$ cat src/rtl/fps_pkg.sv
// Shared FP32 field constants, class-flag indices, issue FSM state encoding and
// the IEEE-754 class decoder used when a result is captured.
package fps_pkg;

  localparam int         SIGN    = 31;
  localparam int         EXP_MSB = 30;
  localparam int         EXP_LSB = 23;
  localparam int         FRAC_W  = 23;
  localparam logic [7:0] EXP_MAX = 8'hFF;

  localparam int FLG_NAN  = 3;
  localparam int FLG_INF  = 2;
  localparam int FLG_ZERO = 1;
  localparam int FLG_DEN  = 0;

  typedef enum logic [1:0] {
    FSM_IDLE = 2'd0,
    FSM_WAIT = 2'd1,
    FSM_HOLD = 2'd2
  } fsm_state_e;

  // Exactly one of the four classes can match, so at most one bit is set.
  function automatic logic [3:0] fp32_classify(input logic [31:0] c);
    logic [7:0]        e;
    logic [FRAC_W-1:0] f;
    logic [3:0]        fl;
    e  = c[EXP_MSB:EXP_LSB];
    f  = c[FRAC_W-1:0];
    fl = '0;
    fl[FLG_NAN]  = (e == EXP_MAX) && (f != '0);
    fl[FLG_INF]  = (e == EXP_MAX) && (f == '0);
    fl[FLG_ZERO] = (e == 8'h00)   && (f == '0);
    fl[FLG_DEN]  = (e == 8'h00)   && (f != '0);
    return fl;
  endfunction

endpackage

$ cat src/rtl/fps_issue_seq_if.sv
// Operand-in and result-out streams of the fps issue stage.
interface fps_issue_seq_if;
  // Both streams: a transfer happens on a rising edge where valid && ready;
  // the source holds valid and payload stable until that edge, and ready never
  // depends combinationally on valid.
  logic        in_valid;
  logic        in_ready;
  logic [31:0] in_a;
  logic [31:0] in_b;
  logic        in_op;

  logic        out_valid;
  logic        out_ready;
  logic [31:0] out_c;
  logic [3:0]  out_flags;

  modport master (
    output in_valid, in_a, in_b, in_op, out_ready,
    input  in_ready, out_valid, out_c, out_flags
  );

  modport slave (
    input  in_valid, in_a, in_b, in_op, out_ready,
    output in_ready, out_valid, out_c, out_flags
  );
endinterface

$ cat src/rtl/fps_op_fifo.sv
// Synchronous operand FIFO; pointers carry one extra wrap bit to tell full from empty.
module fps_op_fifo #(
  parameter int DEPTH = 4
) (
  input  logic        clk,
  input  logic        rst,
  input  logic        push,
  input  logic [64:0] din,
  input  logic        pop,
  output logic [64:0] dout,
  output logic        full,
  output logic        empty
);

  localparam int AW = $clog2(DEPTH);

  logic [64:0] mem [DEPTH];
  logic [AW:0] wr_ptr;
  logic [AW:0] rd_ptr;

  assign full  = (wr_ptr[AW-1:0] == rd_ptr[AW-1:0]) && (wr_ptr[AW] != rd_ptr[AW]);
  assign empty = (wr_ptr == rd_ptr);
  assign dout  = mem[rd_ptr[AW-1:0]];

  always_ff @(posedge clk) begin
    if (rst) begin
      wr_ptr <= '0;
      rd_ptr <= '0;
    end else begin
      if (push && !full) wr_ptr <= wr_ptr + (AW+1)'(1);
      if (pop && !empty) rd_ptr <= rd_ptr + (AW+1)'(1);
    end
  end

  always_ff @(posedge clk) begin
    if (push && !full) mem[wr_ptr[AW-1:0]] <= din;
  end

endmodule

$ cat src/rtl/fps_issue_seq.sv
// Issue stage for the combinational fps subtractor: queue operand pairs, hold each
// pair on fps for SETTLE cycles, capture and classify the result, hand it downstream.
module fps_issue_seq
  import fps_pkg::*;
#(
  parameter int DEPTH  = 4,
  parameter int SETTLE = 2
) (
  input  logic            clk,
  input  logic            rst,
  fps_issue_seq_if.slave  bus,
  output logic [31:0]     fps_a,
  output logic [31:0]     fps_b,
  input  logic [31:0]     fps_c,
  output logic [3:0]      sticky_flags,
  input  logic            clr_sticky,
  output logic [1:0]      dbg_state
);

  localparam logic [1:0] IDLE = FSM_IDLE;
  localparam logic [1:0] WAIT = FSM_WAIT;
  localparam logic [1:0] HOLD = FSM_HOLD;
  localparam int         CW   = (SETTLE > 1) ? $clog2(SETTLE) : 1;

  logic [1:0]    state;
  logic [CW-1:0] cnt;
  logic          full;
  logic          empty;
  logic          push;
  logic          load;
  logic          capture;
  logic [64:0]   head;
  logic [31:0]   head_a;
  logic [31:0]   head_b;
  logic          head_op;
  logic [3:0]    flags_new;
  logic          out_valid_q;
  logic [31:0]   out_c_q;
  logic [3:0]    out_flags_q;
  logic [3:0]    sticky_q;

  assign push    = bus.in_valid && bus.in_ready;
  assign head_a  = head[31:0];
  assign head_b  = head[63:32];
  assign head_op = head[64];

  // A pop always coincides with loading fps, either from IDLE or on the
  // downstream handshake out of HOLD.
  assign load      = !empty && ((state == IDLE) || ((state == HOLD) && bus.out_ready));
  assign capture   = (state == WAIT) && (cnt == '0);
  assign flags_new = fp32_classify(fps_c);

  fps_op_fifo #(.DEPTH(DEPTH)) u_fifo (
    .clk   (clk),
    .rst   (rst),
    .push  (push),
    .din   ({bus.in_op, bus.in_b, bus.in_a}),
    .pop   (load),
    .dout  (head),
    .full  (full),
    .empty (empty)
  );

  always_ff @(posedge clk) begin
    if (rst) begin
      state       <= IDLE;
      cnt         <= '0;
      fps_a       <= '0;
      fps_b       <= '0;
      out_valid_q <= 1'b0;
      out_c_q     <= '0;
      out_flags_q <= '0;
      sticky_q    <= '0;
    end else begin
      // fps only subtracts, so an add is issued as A - (-B).
      if (load) begin
        fps_a <= head_a;
        fps_b <= head_op ? {~head_b[SIGN], head_b[SIGN-1:0]} : head_b;
        cnt   <= CW'(SETTLE - 1);
      end else if ((state == WAIT) && (cnt != '0)) begin
        cnt <= cnt - 1'b1;
      end

      if (capture) begin
        out_c_q     <= fps_c;
        out_flags_q <= flags_new;
        sticky_q    <= (clr_sticky ? 4'b0000 : sticky_q) | flags_new;
      end else if (clr_sticky) begin
        sticky_q <= '0;
      end

      case (state)
        IDLE: if (load) state <= WAIT;
        WAIT: begin
          if (capture) begin
            out_valid_q <= 1'b1;
            state       <= HOLD;
          end
        end
        HOLD: begin
          if (bus.out_ready) begin
            out_valid_q <= 1'b0;
            state       <= load ? WAIT : IDLE;
          end
        end
        default: state <= IDLE;
      endcase
    end
  end

  assign bus.in_ready  = !full;
  assign bus.out_valid = out_valid_q;
  assign bus.out_c     = out_c_q;
  assign bus.out_flags = out_flags_q;
  assign sticky_flags  = sticky_q;
  assign dbg_state     = state;

endmodule
$ cat src/flat_wrapper.sv
// flat-port wrapper written by rule: the top's interface ports become plain ports
module fps_issue_seq_flat import fps_pkg::*;
#(
  parameter int DEPTH  = 4,
  parameter int SETTLE = 2
)
  (clk, rst, fps_a, fps_b, fps_c, sticky_flags, clr_sticky, dbg_state, bus_in_valid, bus_in_a, bus_in_b, bus_in_op, bus_out_ready, bus_in_ready, bus_out_valid, bus_out_c, bus_out_flags);
  fps_issue_seq_if bus_i ();
  input  logic clk;
  input  logic rst;
  output logic [31:0] fps_a;
  output logic [31:0] fps_b;
  input  logic [31:0] fps_c;
  output logic [3:0] sticky_flags;
  input  logic clr_sticky;
  output logic [1:0] dbg_state;
  input wire logic [$bits(bus_i.in_valid)-1:0] bus_in_valid;
  input wire logic [$bits(bus_i.in_a)-1:0] bus_in_a;
  input wire logic [$bits(bus_i.in_b)-1:0] bus_in_b;
  input wire logic [$bits(bus_i.in_op)-1:0] bus_in_op;
  input wire logic [$bits(bus_i.out_ready)-1:0] bus_out_ready;
  output wire logic [$bits(bus_i.in_ready)-1:0] bus_in_ready;
  output wire logic [$bits(bus_i.out_valid)-1:0] bus_out_valid;
  output wire logic [$bits(bus_i.out_c)-1:0] bus_out_c;
  output wire logic [$bits(bus_i.out_flags)-1:0] bus_out_flags;
  assign bus_i.in_valid = bus_in_valid;
  assign bus_i.in_a = bus_in_a;
  assign bus_i.in_b = bus_in_b;
  assign bus_i.in_op = bus_in_op;
  assign bus_i.out_ready = bus_out_ready;
  assign bus_in_ready = bus_i.in_ready;
  assign bus_out_valid = bus_i.out_valid;
  assign bus_out_c = bus_i.out_c;
  assign bus_out_flags = bus_i.out_flags;
  fps_issue_seq #(.DEPTH(DEPTH), .SETTLE(SETTLE)) u_core (.clk(clk), .rst(rst), .bus(bus_i), .fps_a(fps_a), .fps_b(fps_b), .fps_c(fps_c), .sticky_flags(sticky_flags), .clr_sticky(clr_sticky), .dbg_state(dbg_state));
endmodule
$ cat config.mk
export PLATFORM = ihp-sg13g2
export DESIGN_NAME = fps_issue_seq_flat
export DESIGN_NICKNAME = d
export VERILOG_FILES = /design/src/rtl/fps_pkg.sv /design/src/rtl/fps_issue_seq_if.sv /design/src/rtl/fps_op_fifo.sv /design/src/rtl/fps_issue_seq.sv /design/src/flat_wrapper.sv
export SDC_FILE = /design/constraint.sdc
export NUM_CORES = 1
export LEC_CHECK = 0
export BUFFER_PORTS_ARGS = -buffer_cell sg13g2_buf_2
export CAP_MARGIN = 20
export CORE_MARGIN = 20
export CORE_UTILIZATION = 40
export CTS_CLUSTER_DIAMETER = 50
export DETAILED_ROUTE_END_ITERATION = 12
export HOLD_SLACK_MARGIN = 0.06
export PLACE_DENSITY = 0.64
export SYNTH_ARGS = -nofsm -noshare
export SYNTH_HDL_FRONTEND = slang
export SYNTH_SLANG_ARGS = --single-unit
$ cat constraint.sdc
create_clock -name clk -period 2.75 [get_ports clk]
set_input_delay 0.275 -clock clk [delete_from_list [all_inputs] [get_ports clk]]
set_output_delay 0.275 -clock clk [all_outputs]
set_load 0.02 [all_outputs]
==> results of run 1 <==
==> metrics by stage <==
| step | hold slack [ps] | instances | power [mW] |
|---|---|---|---|
| CTS | 60.36 | 1984 | 21.62 |
| global route | 60.16 | 2002 | 22.35 |
| detailed placement | 280.9 | 1814 | 14.82 |
| finish | 100.0 | 2002 | 21.50 |
| global placement | 275.5 | 1814 | 14.73 |
| floorplan | 298.5 | 1563 | 13.32 |
==> final cells by class <==
cell class	instances	area (um2)
Clock buffer	92	3999
Clock inverter	28	208.7
Fill cell	3906	34620
Inverter	8	43.55
Multi-Input combinational cell	703	10610
Sequential cell	376	18420
Tie cell	376	2729
Timing Repair Buffer	419	4099
==> worst max path at each step <==
stage                                          to  depth (start not counted)
2_1_floorplan  u_core.u_fifo.mem[3][63]$_DFFE_PP_                          7
3_3_place_gp   u_core.u_fifo.mem[0][49]$_DFFE_PP_                          5
3_5_place_dp   u_core.u_fifo.mem[1][20]$_DFFE_PP_                          6
4_1_cts        u_core.u_fifo.mem[1][12]$_DFFE_PP_                          6
5_1_grt        u_core.u_fifo.mem[2][16]$_DFFE_PP_                          6
6_report       u_core.u_fifo.mem[0][53]$_DFFE_PP_                          5
==> state kept, by name (all words and copies together), names as in the netlist, named ones only <==
register,cells
u_core.fps_a,32
u_core.u_fifo.rd_ptr,3
u_core.sticky_flags,4
u_core.cnt,1
u_core.u_fifo.mem,260
u_core.bus.out_flags,4
u_core.fps_b,32
u_core.dbg_state,2
u_core.bus.out_c,32
u_core.u_fifo.wr_ptr,3
u_core.bus.out_valid,1
==> cells by family (layout without fill, tap and decap cells) <==
group	count (synthesis)	count (layout)	share of synthesized area, %
XOR/XNOR	10	10	0.4796
AO/OA/AOI/OAI	183	183	5.486
multiplexers	326	326	23.77
other	1	376	0.02398
AND/OR/NAND/NOR	184	184	5.318
buffers and inverters	108	547	4.059
flip-flops	376	376	60.87
==> per-layer routing <==
layer / GRT usage (%) / part of all wire (%)
Metal4: 0 / 1.2
Metal5: 0 / 0
Metal2: 18.45 / 53
Metal3: 12.83 / 45
==> report_power, final <==
part	switching (mW)	internal (mW)
clock	2.00	4.70
combinational	2.25	2.33
sequential	0.620	9.61
==> placed cells by master, fill, tap and decap left out, types with 4 or more instances in the layout <==
cell | netlist | layout
xor2_1 | 7 | 7
mux4_1 | 64 | 64
nor4_1 | 7 | 7
buf_2 | 17 | 226
nand3_1 | 71 | 71
dfrbpq_1 | 376 | 376
a21oi_1 | 106 | 106
nor2_1 | 5 | 5
buf_8 | 24 | 9
inv_4 | 0 | 7
inv_1 | 8 | 19
tiehi | 1 | 376
nor3_1 | 4 | 4
o21ai_1 | 77 | 77
dlygate4sd3_1 | 0 | 68
inv_2 | 0 | 10
buf_16 | 0 | 84
mux2_1 | 262 | 262
buf_1 | 54 | 122
nor3_2 | 4 | 4
nand4_1 | 7 | 7
nand2_1 | 77 | 77
==> what timing repair did <==
item,4_1_cts,5_1_grt
setup buffers,0,0
hold buffers,50,18
endpoints found under the hold margin,66,29
==> flow_summary_export.csv, run 1 <==
group,metric,value,unit
outcome,status,"finished with violations",
outcome,violations,"fanout limit",
synthesis,synth_top_cell_area_share,60.87,%
final_layout,syn_to_final_growth,32.53,%
floorplanning,rows,72,
timing,relSlewSlack,78.06,%
route,drc,0,
route,dr_wl_metal3,26890,um
route,first_pass_iters,4,
synthesis,synth_flop_cell,"dfrbpq_1",
setup_path,cp_slowest_cell,"nor4_2",
timing,final-hold-violation-count,0,
setup_path,path_cells,"xor2_1 -> nor3_2 -> nor4_2 -> buf_1 -> mux2_1",
clock_tree,cts-root-buf,"buf_8",
final_layout,antenna_cells,0,
timing,finalSetupViolations,0,
power_and_ir_drop,power.static_leakage,2472,nW
final_layout,design_area,40110,um2
floorplanning,coreArea,74720,um2
global_routing,grt_pass1_vias,12090,
setup_path,rrSetupSlack,970,ps
clock_tree,cts_sinks,376,
flow_run,drv_cap,0,
setup_path,endpoint_kind,"flop",
synthesis,ys_top_cells_by_count,"dfrbpq_1 (376), mux2_1 (262), a21oi_1 (106)",
place,dp_hpwl,44670,um
synthesis,ys_ff_latch,376,
clock_tree,cts_resized,0,
route,post_drt_wl_per_cell,29.57,um
floorplanning,die_w,315.1,um
setup_path,r2r-end,"u_core.u_fifo.mem[0][53]$_DFFE_PP_",
power_and_ir_drop,power_density,536.2,nW/um2
floorplanning,die_h,315.1,um
route,vias,11030,
route,drt-total-wl,59200,um
place,dp_worst_setup_slack,941.4,ps
setup_path,startpoint,"u_core.u_fifo.wr_ptr[0]$_SDFFE_PP0P_",
route,routed_via_density,5.511,
setup_path,critPathArrivalTime,2060,ps
floorplanning,design.die.area,99260,um2
clock_tree,cts_tree,"built",
final_layout,finalNetCount,2067,
worst_hold_path,min_from,"bus_in_b[16]",
clock_tree,clockBufferDepth,3,
global_routing,overflow,0,
route,metal2_length,31610,um
global_routing,grt_max_degree,17,
route,ant_nets,0,
synthesis,yosysWarnings,1,
setup_path,slowest_delay,450,ps
global_routing,antenna_found_initial,0,
setup_path,critical_path_class,"reg2reg",
setup_path,cp_max_fo,8,
synthesis,synthTopCellsByArea,"dfrbpq_1 (61%), mux2_1 (16%), mux4_1 (8.1%)",
final_layout,postLayoutCoreUtil,53.67,%
setup_path,crit_buf_inv,1,
place,dpl_cell_area,34790,um2
timing,drv_fanout,1,
timing,period_share,64.74,%
synthesis,synth_cell_types,26,
synthesis,synth_top_area_cell,"dfrbpq_1",
global_routing,track_usage,7.685,%
timing,worst_slew_pin_slew,550.1,ps
setup_path,path_delay_family,"simple AND/OR/NAND/NOR gates",
setup_path,worstPathRequired,3030,ps
power_and_ir_drop,ir_worst_vdd,11.07,mV
synthesis,yosysSeqAreaShare,60.87,%
floorplanning,n_tap_cell,0,
clock_tree,htreeDepth,4,
clock_tree,numCtsBuffers,81,
place,place.gp.congestion,0.5044,
timing,grt_setup_unrepaired,"no",
place,numPortBuffers,209,
timing,fin_crit,1780,ps
synthesis,synth_cells,1188,
clock_tree,clkSlewWorstSetupHoldPaths,20,ps
global_routing,grt_first_pass_wirelength,88280,um
worst_hold_path,worstHoldEndpoint,"u_core.u_fifo.mem[1][48]$_DFFE_PP_",
setup_path,start_kind,"flop",
route,wl_metal4,704,um
route,drt-initial-drc-count,424,
worst_hold_path,hp-class,"in2reg",
floorplanning,start_util,40.50,%
synthesis,syn_area_per_cell,25.47,um2
timing,finalSetupTns,0,ps
setup_path,reg2reg_from,"u_core.u_fifo.wr_ptr[0]$_SDFFE_PP0P_",
timing,finClkSkew,7.953,ps
clock_tree,clock_latency,400,ps
final_layout,drive_above_1_share,17.18,%
setup_path,r2r_cells,5,
timing,fmax,0.5616,GHz
timing,fin_ws,969.5,ps
synthesis,yosysMostFrequentCell,"dfrbpq_1",
floorplanning,io_pins,210,
synthesis,syn_area,30260,um2
timing,slew_violations,0,
worst_hold_path,hold_depth,2,
(Power assumes the default switching activity.)
==> inputs of run 2 (changes only) <==
--- a/config.mk
+++ b/config.mk
@@ -5,6 +5,7 @@
 export SDC_FILE = /design/constraint.sdc
 export NUM_CORES = 1
 export LEC_CHECK = 0
+export ABC_AREA = 1
 export BUFFER_PORTS_ARGS = -buffer_cell sg13g2_buf_2
 export CAP_MARGIN = 20
 export CORE_MARGIN = 20
@@ -12,7 +13,7 @@
 export CTS_CLUSTER_DIAMETER = 50
 export DETAILED_ROUTE_END_ITERATION = 12
 export HOLD_SLACK_MARGIN = 0.06
-export PLACE_DENSITY = 0.64
+export PLACE_DENSITY = 0.63
 export SYNTH_ARGS = -nofsm -noshare
 export SYNTH_HDL_FRONTEND = slang
 export SYNTH_SLANG_ARGS = --single-unit
==> constraint.sdc (replaced) <==
create_clock -name clk -period 1.8 [get_ports clk]
set_input_delay 0.18 -clock clk [delete_from_list [all_inputs] [get_ports clk]]
set_output_delay 0.18 -clock clk [all_outputs]
set_load 0.02 [all_outputs]
==> run 2 against run 1 <==
Against the previous run:
- the run still ends with fanout limit unresolved
- total power up 63%
- sequential power up 54%
- hold slack better by 24 ps
- critical path type is now reg2out
- critical endpoint is now bus_in_ready
- largest cell class unchanged
- largest power group unchanged
==> flow_summary_export.csv, run 2 <==
group,metric,value,unit
place,dpl_cell_area,39400,um2
clock_tree,cts_sinks,376,
synthesis,synthTopCellsByArea,"dfrbpq_1 (52%), nand2_1 (12%), nand4_1 (5.9%)",
timing,grt_setup_unrepaired,"no",
synthesis,ys_top_cells_by_count,"nand2_1 (604), dfrbpq_1 (376), nor2_1 (214)",
global_routing,grt_max_degree,17,
route,drt-total-wl,74050,um
final_layout,syn_to_final_growth,29.32,%
final_layout,antenna_cells,0,
floorplanning,rows,78,
timing,final-hold-violation-count,0,
floorplanning,die_w,338.9,um
synthesis,synth_cell_types,23,
final_layout,finalNetCount,3236,
route,first_pass_iters,5,
timing,fin_ws,161.8,ps
final_layout,design_area,46210,um2
clock_tree,clockBufferDepth,3,
place,dp_worst_setup_slack,191.7,ps
final_layout,drive_above_1_share,17.18,%
clock_tree,htreeDepth,4,
route,post_drt_wl_per_cell,23.21,um
floorplanning,die_h,338.9,um
floorplanning,io_pins,210,
timing,finalSetupTns,0,ps
setup_path,critPathArrivalTime,1460,ps
timing,finalSetupViolations,0,
final_layout,final_cells,3190,
synthesis,ys_ff_latch,376,
clock_tree,clkSlewWorstSetupHoldPaths,20,ps
final_layout,largest_register_ffs,260,
outcome,violations,"fanout limit",
synthesis,syn_area,35730,um2
timing,finClkSkew,9.747,ps
timing,slew_violations,0,
synthesis,synth_top_cell_area_share,51.55,%
route,dr_wl_metal3,31570,um
route,ant_nets,0,
power_and_ir_drop,ir_worst_vdd,18.59,mV
timing,fmax,0.6104,GHz
route,drc,0,
clock_tree,cts_tree,"built",
floorplanning,start_util,40.59,%
timing,fin_crit,1638,ps
global_routing,grt_pass1_vias,17420,
outcome,status,"finished with violations",
place,placedCellCount,2943,
synthesis,syn_area_per_cell,15.72,um2
place,dp_hpwl,56660,um
timing,worst_slew_pin_slew,400.6,ps
place,place.gp.congestion,0.5106,
synthesis,yosysMostFrequentCell,"nand2_1",
floorplanning,n_tap_cell,0,
clock_tree,clock_latency,340,ps
clock_tree,numCtsBuffers,89,
setup_path,worstPathRequired,1620,ps
synthesis,synth_flop_cell,"dfrbpq_1",
setup_path,cp_max_fo,7,
final_layout,final_cell_mix,"nand2_1 (604), dfrbpq_1 (376), tiehi (376)",
global_routing,antenna_found_initial,0,
timing,relSlewSlack,84.02,%
timing,period_share,91.01,%
final_layout,final_common_cell,"nand2_1",
place,numPortBuffers,209,
global_routing,overflow,0,
synthesis,yosysWarnings,1,
global_routing,grt_first_pass_wirelength,115400,um
clock_tree,cts_resized,0,
route,drt-initial-drc-count,846,
worst_hold_path,hp-class,"in2reg",
synthesis,synth_top_area_cell,"dfrbpq_1",
setup_path,start_kind,"flop",
setup_path,endpoint_kind,"output pin",
flow_run,drv_cap,0,
power_and_ir_drop,power_density,759.2,nW/um2
power_and_ir_drop,total_power,35.08,mW
synthesis,synth_cells,2273,
floorplanning,coreArea,88030,um2
synthesis,yosysSeqAreaShare,51.55,%
route,vias,16750,
power_and_ir_drop,power.static_leakage,2913,nW
route,routed_via_density,5.251,
timing,drv_fanout,1,
clock_tree,cts-root-buf,"buf_16",
route,wl_metal4,1959,um
global_routing,track_usage,8.379,%
setup_path,critical_path_class,"reg2out",
route,metal2_length,40470,um
floorplanning,design.die.area,114800,um2
-- run 2: cell count changes after synthesis, moves of 31 or more --
cell,change
nand2_1,+527
mux2_1,-262
nor2_1,+209
nand4_1,+188
inv_1,+158
nand2_2,+152
o21ai_1,+80
a21oi_1,+69
mux4_1,-64
nand3_1,-55
buf_16,+31
-- run 2: power by group --
| group | switching [mW] | total, mW | internal [mW] |
|---|---|---|---|
| registers | 0.912 | 15.7 | 14.8 |
| logic | 4.41 | 7.06 | 2.65 |
| clock network | 3.42 | 12.3 | 8.86 |
| total | 8.74 | 35.1 | 26.3 |
-- run 2: cell type report --
| cell class | count | area, um2 |
|---|---|---|
| fillers | 5033 | 41810 |
| tie cells | 376 | 2729 |
| clock inverters | 30 | 230.4 |
| clock buffers | 117 | 4959 |
| flip-flops and latches | 376 | 18420 |
| inverters | 166 | 903.6 |
| repair buffers | 587 | 5797 |
| multi-input cells | 1538 | 13170 |
-- run 2: path summary, 6_finish.rpt --
kind	startpoint	endpoint	slack (ps)	cells past startpoint
setup / recovery	u_core.u_fifo.wr_ptr[0]$_SDFFE_PP0P_	bus_in_ready	160	6
hold / removal	fps_c[23]	u_core.bus.out_c[23]$_SDFFE_PP0P_	120	5
setup reg to reg	u_core.u_fifo.wr_ptr[0]$_SDFFE_PP0P_	u_core.u_fifo.mem[2][49]$_DFFE_PP_	180	9
hold reg to reg	u_core.u_fifo.mem[1][13]$_DFFE_PP_	u_core.u_fifo.mem[1][13]$_DFFE_PP_	280	2
-- run 2: stage by stage --
stage          util [%]  hold slack, ps
6_report          52.50           124.1
5_1_grt           52.50           92.43
4_1_cts           52.50           66.91
3_5_place_dp      44.76           278.1
3_3_place_gp      44.76           275.6
2_1_floorplan         -           264.4
-- run 2: routing by layer --
layer | up-vias | share of wire [%] | GRT usage (%)
Metal3 | 298 | 43 | 13.06
Metal1 | 9053 | - | -
Metal4 | 4 | 2.6 | 0.1210
Metal2 | 7397 | 55 | 21.16
Metal5 | - | 0.074 | 0
-- run 2: cell families after synthesis --
| family | share of synthesized area (%) |
|---|---|
| other cells | 0.02031 |
| simple gates | 27.95 |
| compound gates | 8.469 |
| buf+inv | 11.57 |
| flops | 51.55 |
| xor+xnor | 0.4468 |
-- run 2: critical path, stage by stage (launching register included) --
cell and delay, ps:
dfrbpq_1 250, xnor2_1 160, nand3_1 130, buf_1 180, buf_1 140, buf_1 150, buf_2 130
-- run 2: repair_timing --
action,4_1_cts,5_1_grt
setup buffers,1,0
endpoints found under the hold margin,291,0
setup endpoints to repair,1,0
hold buffers,99,0
==> inputs of run 3 (changes only) <==
--- a/config.mk
+++ b/config.mk
@@ -8,12 +8,13 @@
 export ABC_AREA = 1
 export BUFFER_PORTS_ARGS = -buffer_cell sg13g2_buf_2
 export CAP_MARGIN = 20
+export CORE_ASPECT_RATIO = 1.5
 export CORE_MARGIN = 20
-export CORE_UTILIZATION = 40
+export CORE_UTILIZATION = 47
 export CTS_CLUSTER_DIAMETER = 50
 export DETAILED_ROUTE_END_ITERATION = 12
 export HOLD_SLACK_MARGIN = 0.06
-export PLACE_DENSITY = 0.63
+export PLACE_DENSITY = 0.74
 export SYNTH_ARGS = -nofsm -noshare
 export SYNTH_HDL_FRONTEND = slang
 export SYNTH_SLANG_ARGS = --single-unit
==> constraint.sdc (replaced) <==
create_clock -name clk -period 1.5 [get_ports clk]
set_input_delay 0.15 -clock clk [delete_from_list [all_inputs] [get_ports clk]]
set_output_delay 0.15 -clock clk [all_outputs]
set_load 0.02 [all_outputs]
==> run 3 against run 2 <==
Against the previous run:
- total power increased by 7.5%
- critical path depth rose by 4
- wire length grew 0.33%
- the run now ends clean
- critical path type is now reg2reg
- cell count decreased by 0.50%
- setup slack worse by 94 ps
- sequential power up 20%
- count of clock-buffer cells in the layout down 47
- hold slack got worse by 18 ps
- register-to-register slack got worse by 110 ps
- design area is 3.1% lower
==> flow_summary_export.csv, run 3 (synthesis results as in run 2) <==
group,metric,value,unit
setup_path,critPathArrivalTime,1590,ps
final_layout,design_area,44780,um2
global_routing,antenna_found_initial,0,
timing,finalSetupTns,0,ps
clock_tree,cts_tree,"built",
route,drc,0,
place,placedCellCount,2986,
worst_hold_path,hp-class,"in2reg",
setup_path,path_cells,"xnor2_1 -> nand3_1 -> buf_2 -> buf_4 -> buf_2 -> buf_2 -> buf_2 -> buf_1 -> nand4_1 -> nand2_1",
final_layout,fill_cells,3972,
floorplanning,io_pins,210,
final_layout,final_cells,3174,
global_routing,grt_first_pass_wirelength,115200,um
timing,fin_ws,67.44,ps
route,routed_via_density,5.443,
timing,worst_slew_pin_slew,258.5,ps
timing,fmax,0.6981,GHz
route,drt-total-wl,74300,um
place,numPortBuffers,209,
clock_tree,htreeDepth,3,
setup_path,crit_buf_inv,6,
timing,grt_setup_unrepaired,"yes",
setup_path,critical_path_class,"reg2reg",
clock_tree,clkSlewWorstSetupHoldPaths,20,ps
outcome,status,"completed",
setup_path,path_delay_family,"buffers and inverters",
route,first_pass_iters,5,
final_layout,postLayoutCoreUtil,59.93,%
setup_path,cp_slowest_cell,"dfrbpq_2",
timing,finalSetupViolations,0,
setup_path,worstPathRequired,1660,ps
global_routing,grt_max_degree,9,
route,vias,17280,
timing,final-hold-violation-count,0,
floorplanning,start_util,47.82,%
final_layout,drive_above_1_share,16.73,%
setup_path,cp_max_fo,8,
floorplanning,die_w,265.1,um
clock_tree,clockBufferDepth,3,
timing,period_share,95.50,%
global_routing,overflow,0,
power_and_ir_drop,power.static_leakage,2151,nW
floorplanning,n_tap_cell,0,
route,post_drt_wl_per_cell,23.41,um
timing,finClkSkew,8.199,ps
clock_tree,numCtsBuffers,61,
setup_path,start_kind,"flop",
setup_path,endpoint_kind,"flop",
timing,relSlewSlack,89.69,%
place,dp_hpwl,57070,um
place,place.gp.congestion,0.5339,
place,dpl_cell_area,39890,um2
global_routing,track_usage,9.608,%
timing,slew_violations,0,
final_layout,finalNetCount,3256,
flow_run,drv_cap,0,
power_and_ir_drop,power_density,842.3,nW/um2
place,dp_worst_setup_slack,-113.7,ps
power_and_ir_drop,ir_worst_vdd,52.46,mV
timing,hold_slack,106.5,ps
clock_tree,clock_latency,280,ps
final_layout,antenna_cells,0,
floorplanning,design.die.area,100100,um2
final_layout,syn_to_final_growth,25.33,%
route,ant_nets,0,
final_layout,largest_register_ffs,260,
clock_tree,cts-root-buf,"buf_16",
setup_path,slowest_delay,200,ps
timing,fin_crit,1433,ps
clock_tree,cts_sinks,376,
floorplanning,die_h,377.7,um
final_layout,final_cell_mix,"nand2_1 (604), tiehi (376), dfrbpq_1 (375)",
setup_path,critPathMostFrequentCell,"buf_2",
floorplanning,coreArea,74720,um2
power_and_ir_drop,total_power,37.72,mW
final_layout,final_common_cell,"nand2_1",
timing,drv_fanout,0,
global_routing,grt_pass1_vias,17110,
route,drt-initial-drc-count,1009,
floorplanning,rows,88,
-- run 3: changes by cell type in the layout (fill, tap and decap cells not counted), sizes merged --
cell | before | now
buf | 605 | 608
dlygate4sd3 | 99 | 97
inv | 196 | 179
-- run 3: cell type report --
type,instances,area (um2),area share [%]
tie,376,2729,6.093
sequential,376,18420,41.13
multi-input combinational,1538,13170,29.42
clock inverter,13,85.28,0.1904
timing repair buffer,635,6361,14.20
clock buffer,70,3110,6.944
inverter,166,903.6,2.018
-- run 3: report_power, final --
part           internal, mW  switching, mW  total [mW]
logic                  3.53           5.44        8.97
registers              17.8           1.13        18.9
clock network          6.66           3.17        9.84
-- run 3: what timing repair did --
action	in CTS	in global routing
setup buffers	3	6
gates resized for setup	4	18
pin swaps	2	5
hold buffers	97	0
endpoints found under the setup margin	94	108
hold endpoints to repair	176	0
-- run 3: tightest hold or removal path, stage by stage --
cell     delay, ps
buf_2           90
nand4_1         60
nand2_1         50
-- run 3: final timing paths --
kind	end	start	depth (start not counted)	slack (ps)
setup / recovery	u_core.u_fifo.mem[1][32]$_DFFE_PP_	u_core.u_fifo.rd_ptr[1]$_SDFFE_PP0P_	10	70
hold / removal	u_core.u_fifo.mem[0][3]$_DFFE_PP_	bus_in_a[3]	3	110
setup reg to reg	u_core.u_fifo.mem[1][32]$_DFFE_PP_	u_core.u_fifo.rd_ptr[1]$_SDFFE_PP0P_	10	70
hold reg to reg	u_core.u_fifo.mem[1][56]$_DFFE_PP_	u_core.u_fifo.mem[1][56]$_DFFE_PP_	2	290
-- run 3: routing by layer --
layer | track usage (%) | routed length [um] | up-vias
Metal1 | - | - | 9059
Metal2 | 26.08 | 41630 | 7637
Metal3 | 13.30 | 28930 | 577
Metal4 | 0.3276 | 3727 | 4
Metal5 | 0 | 11 | -
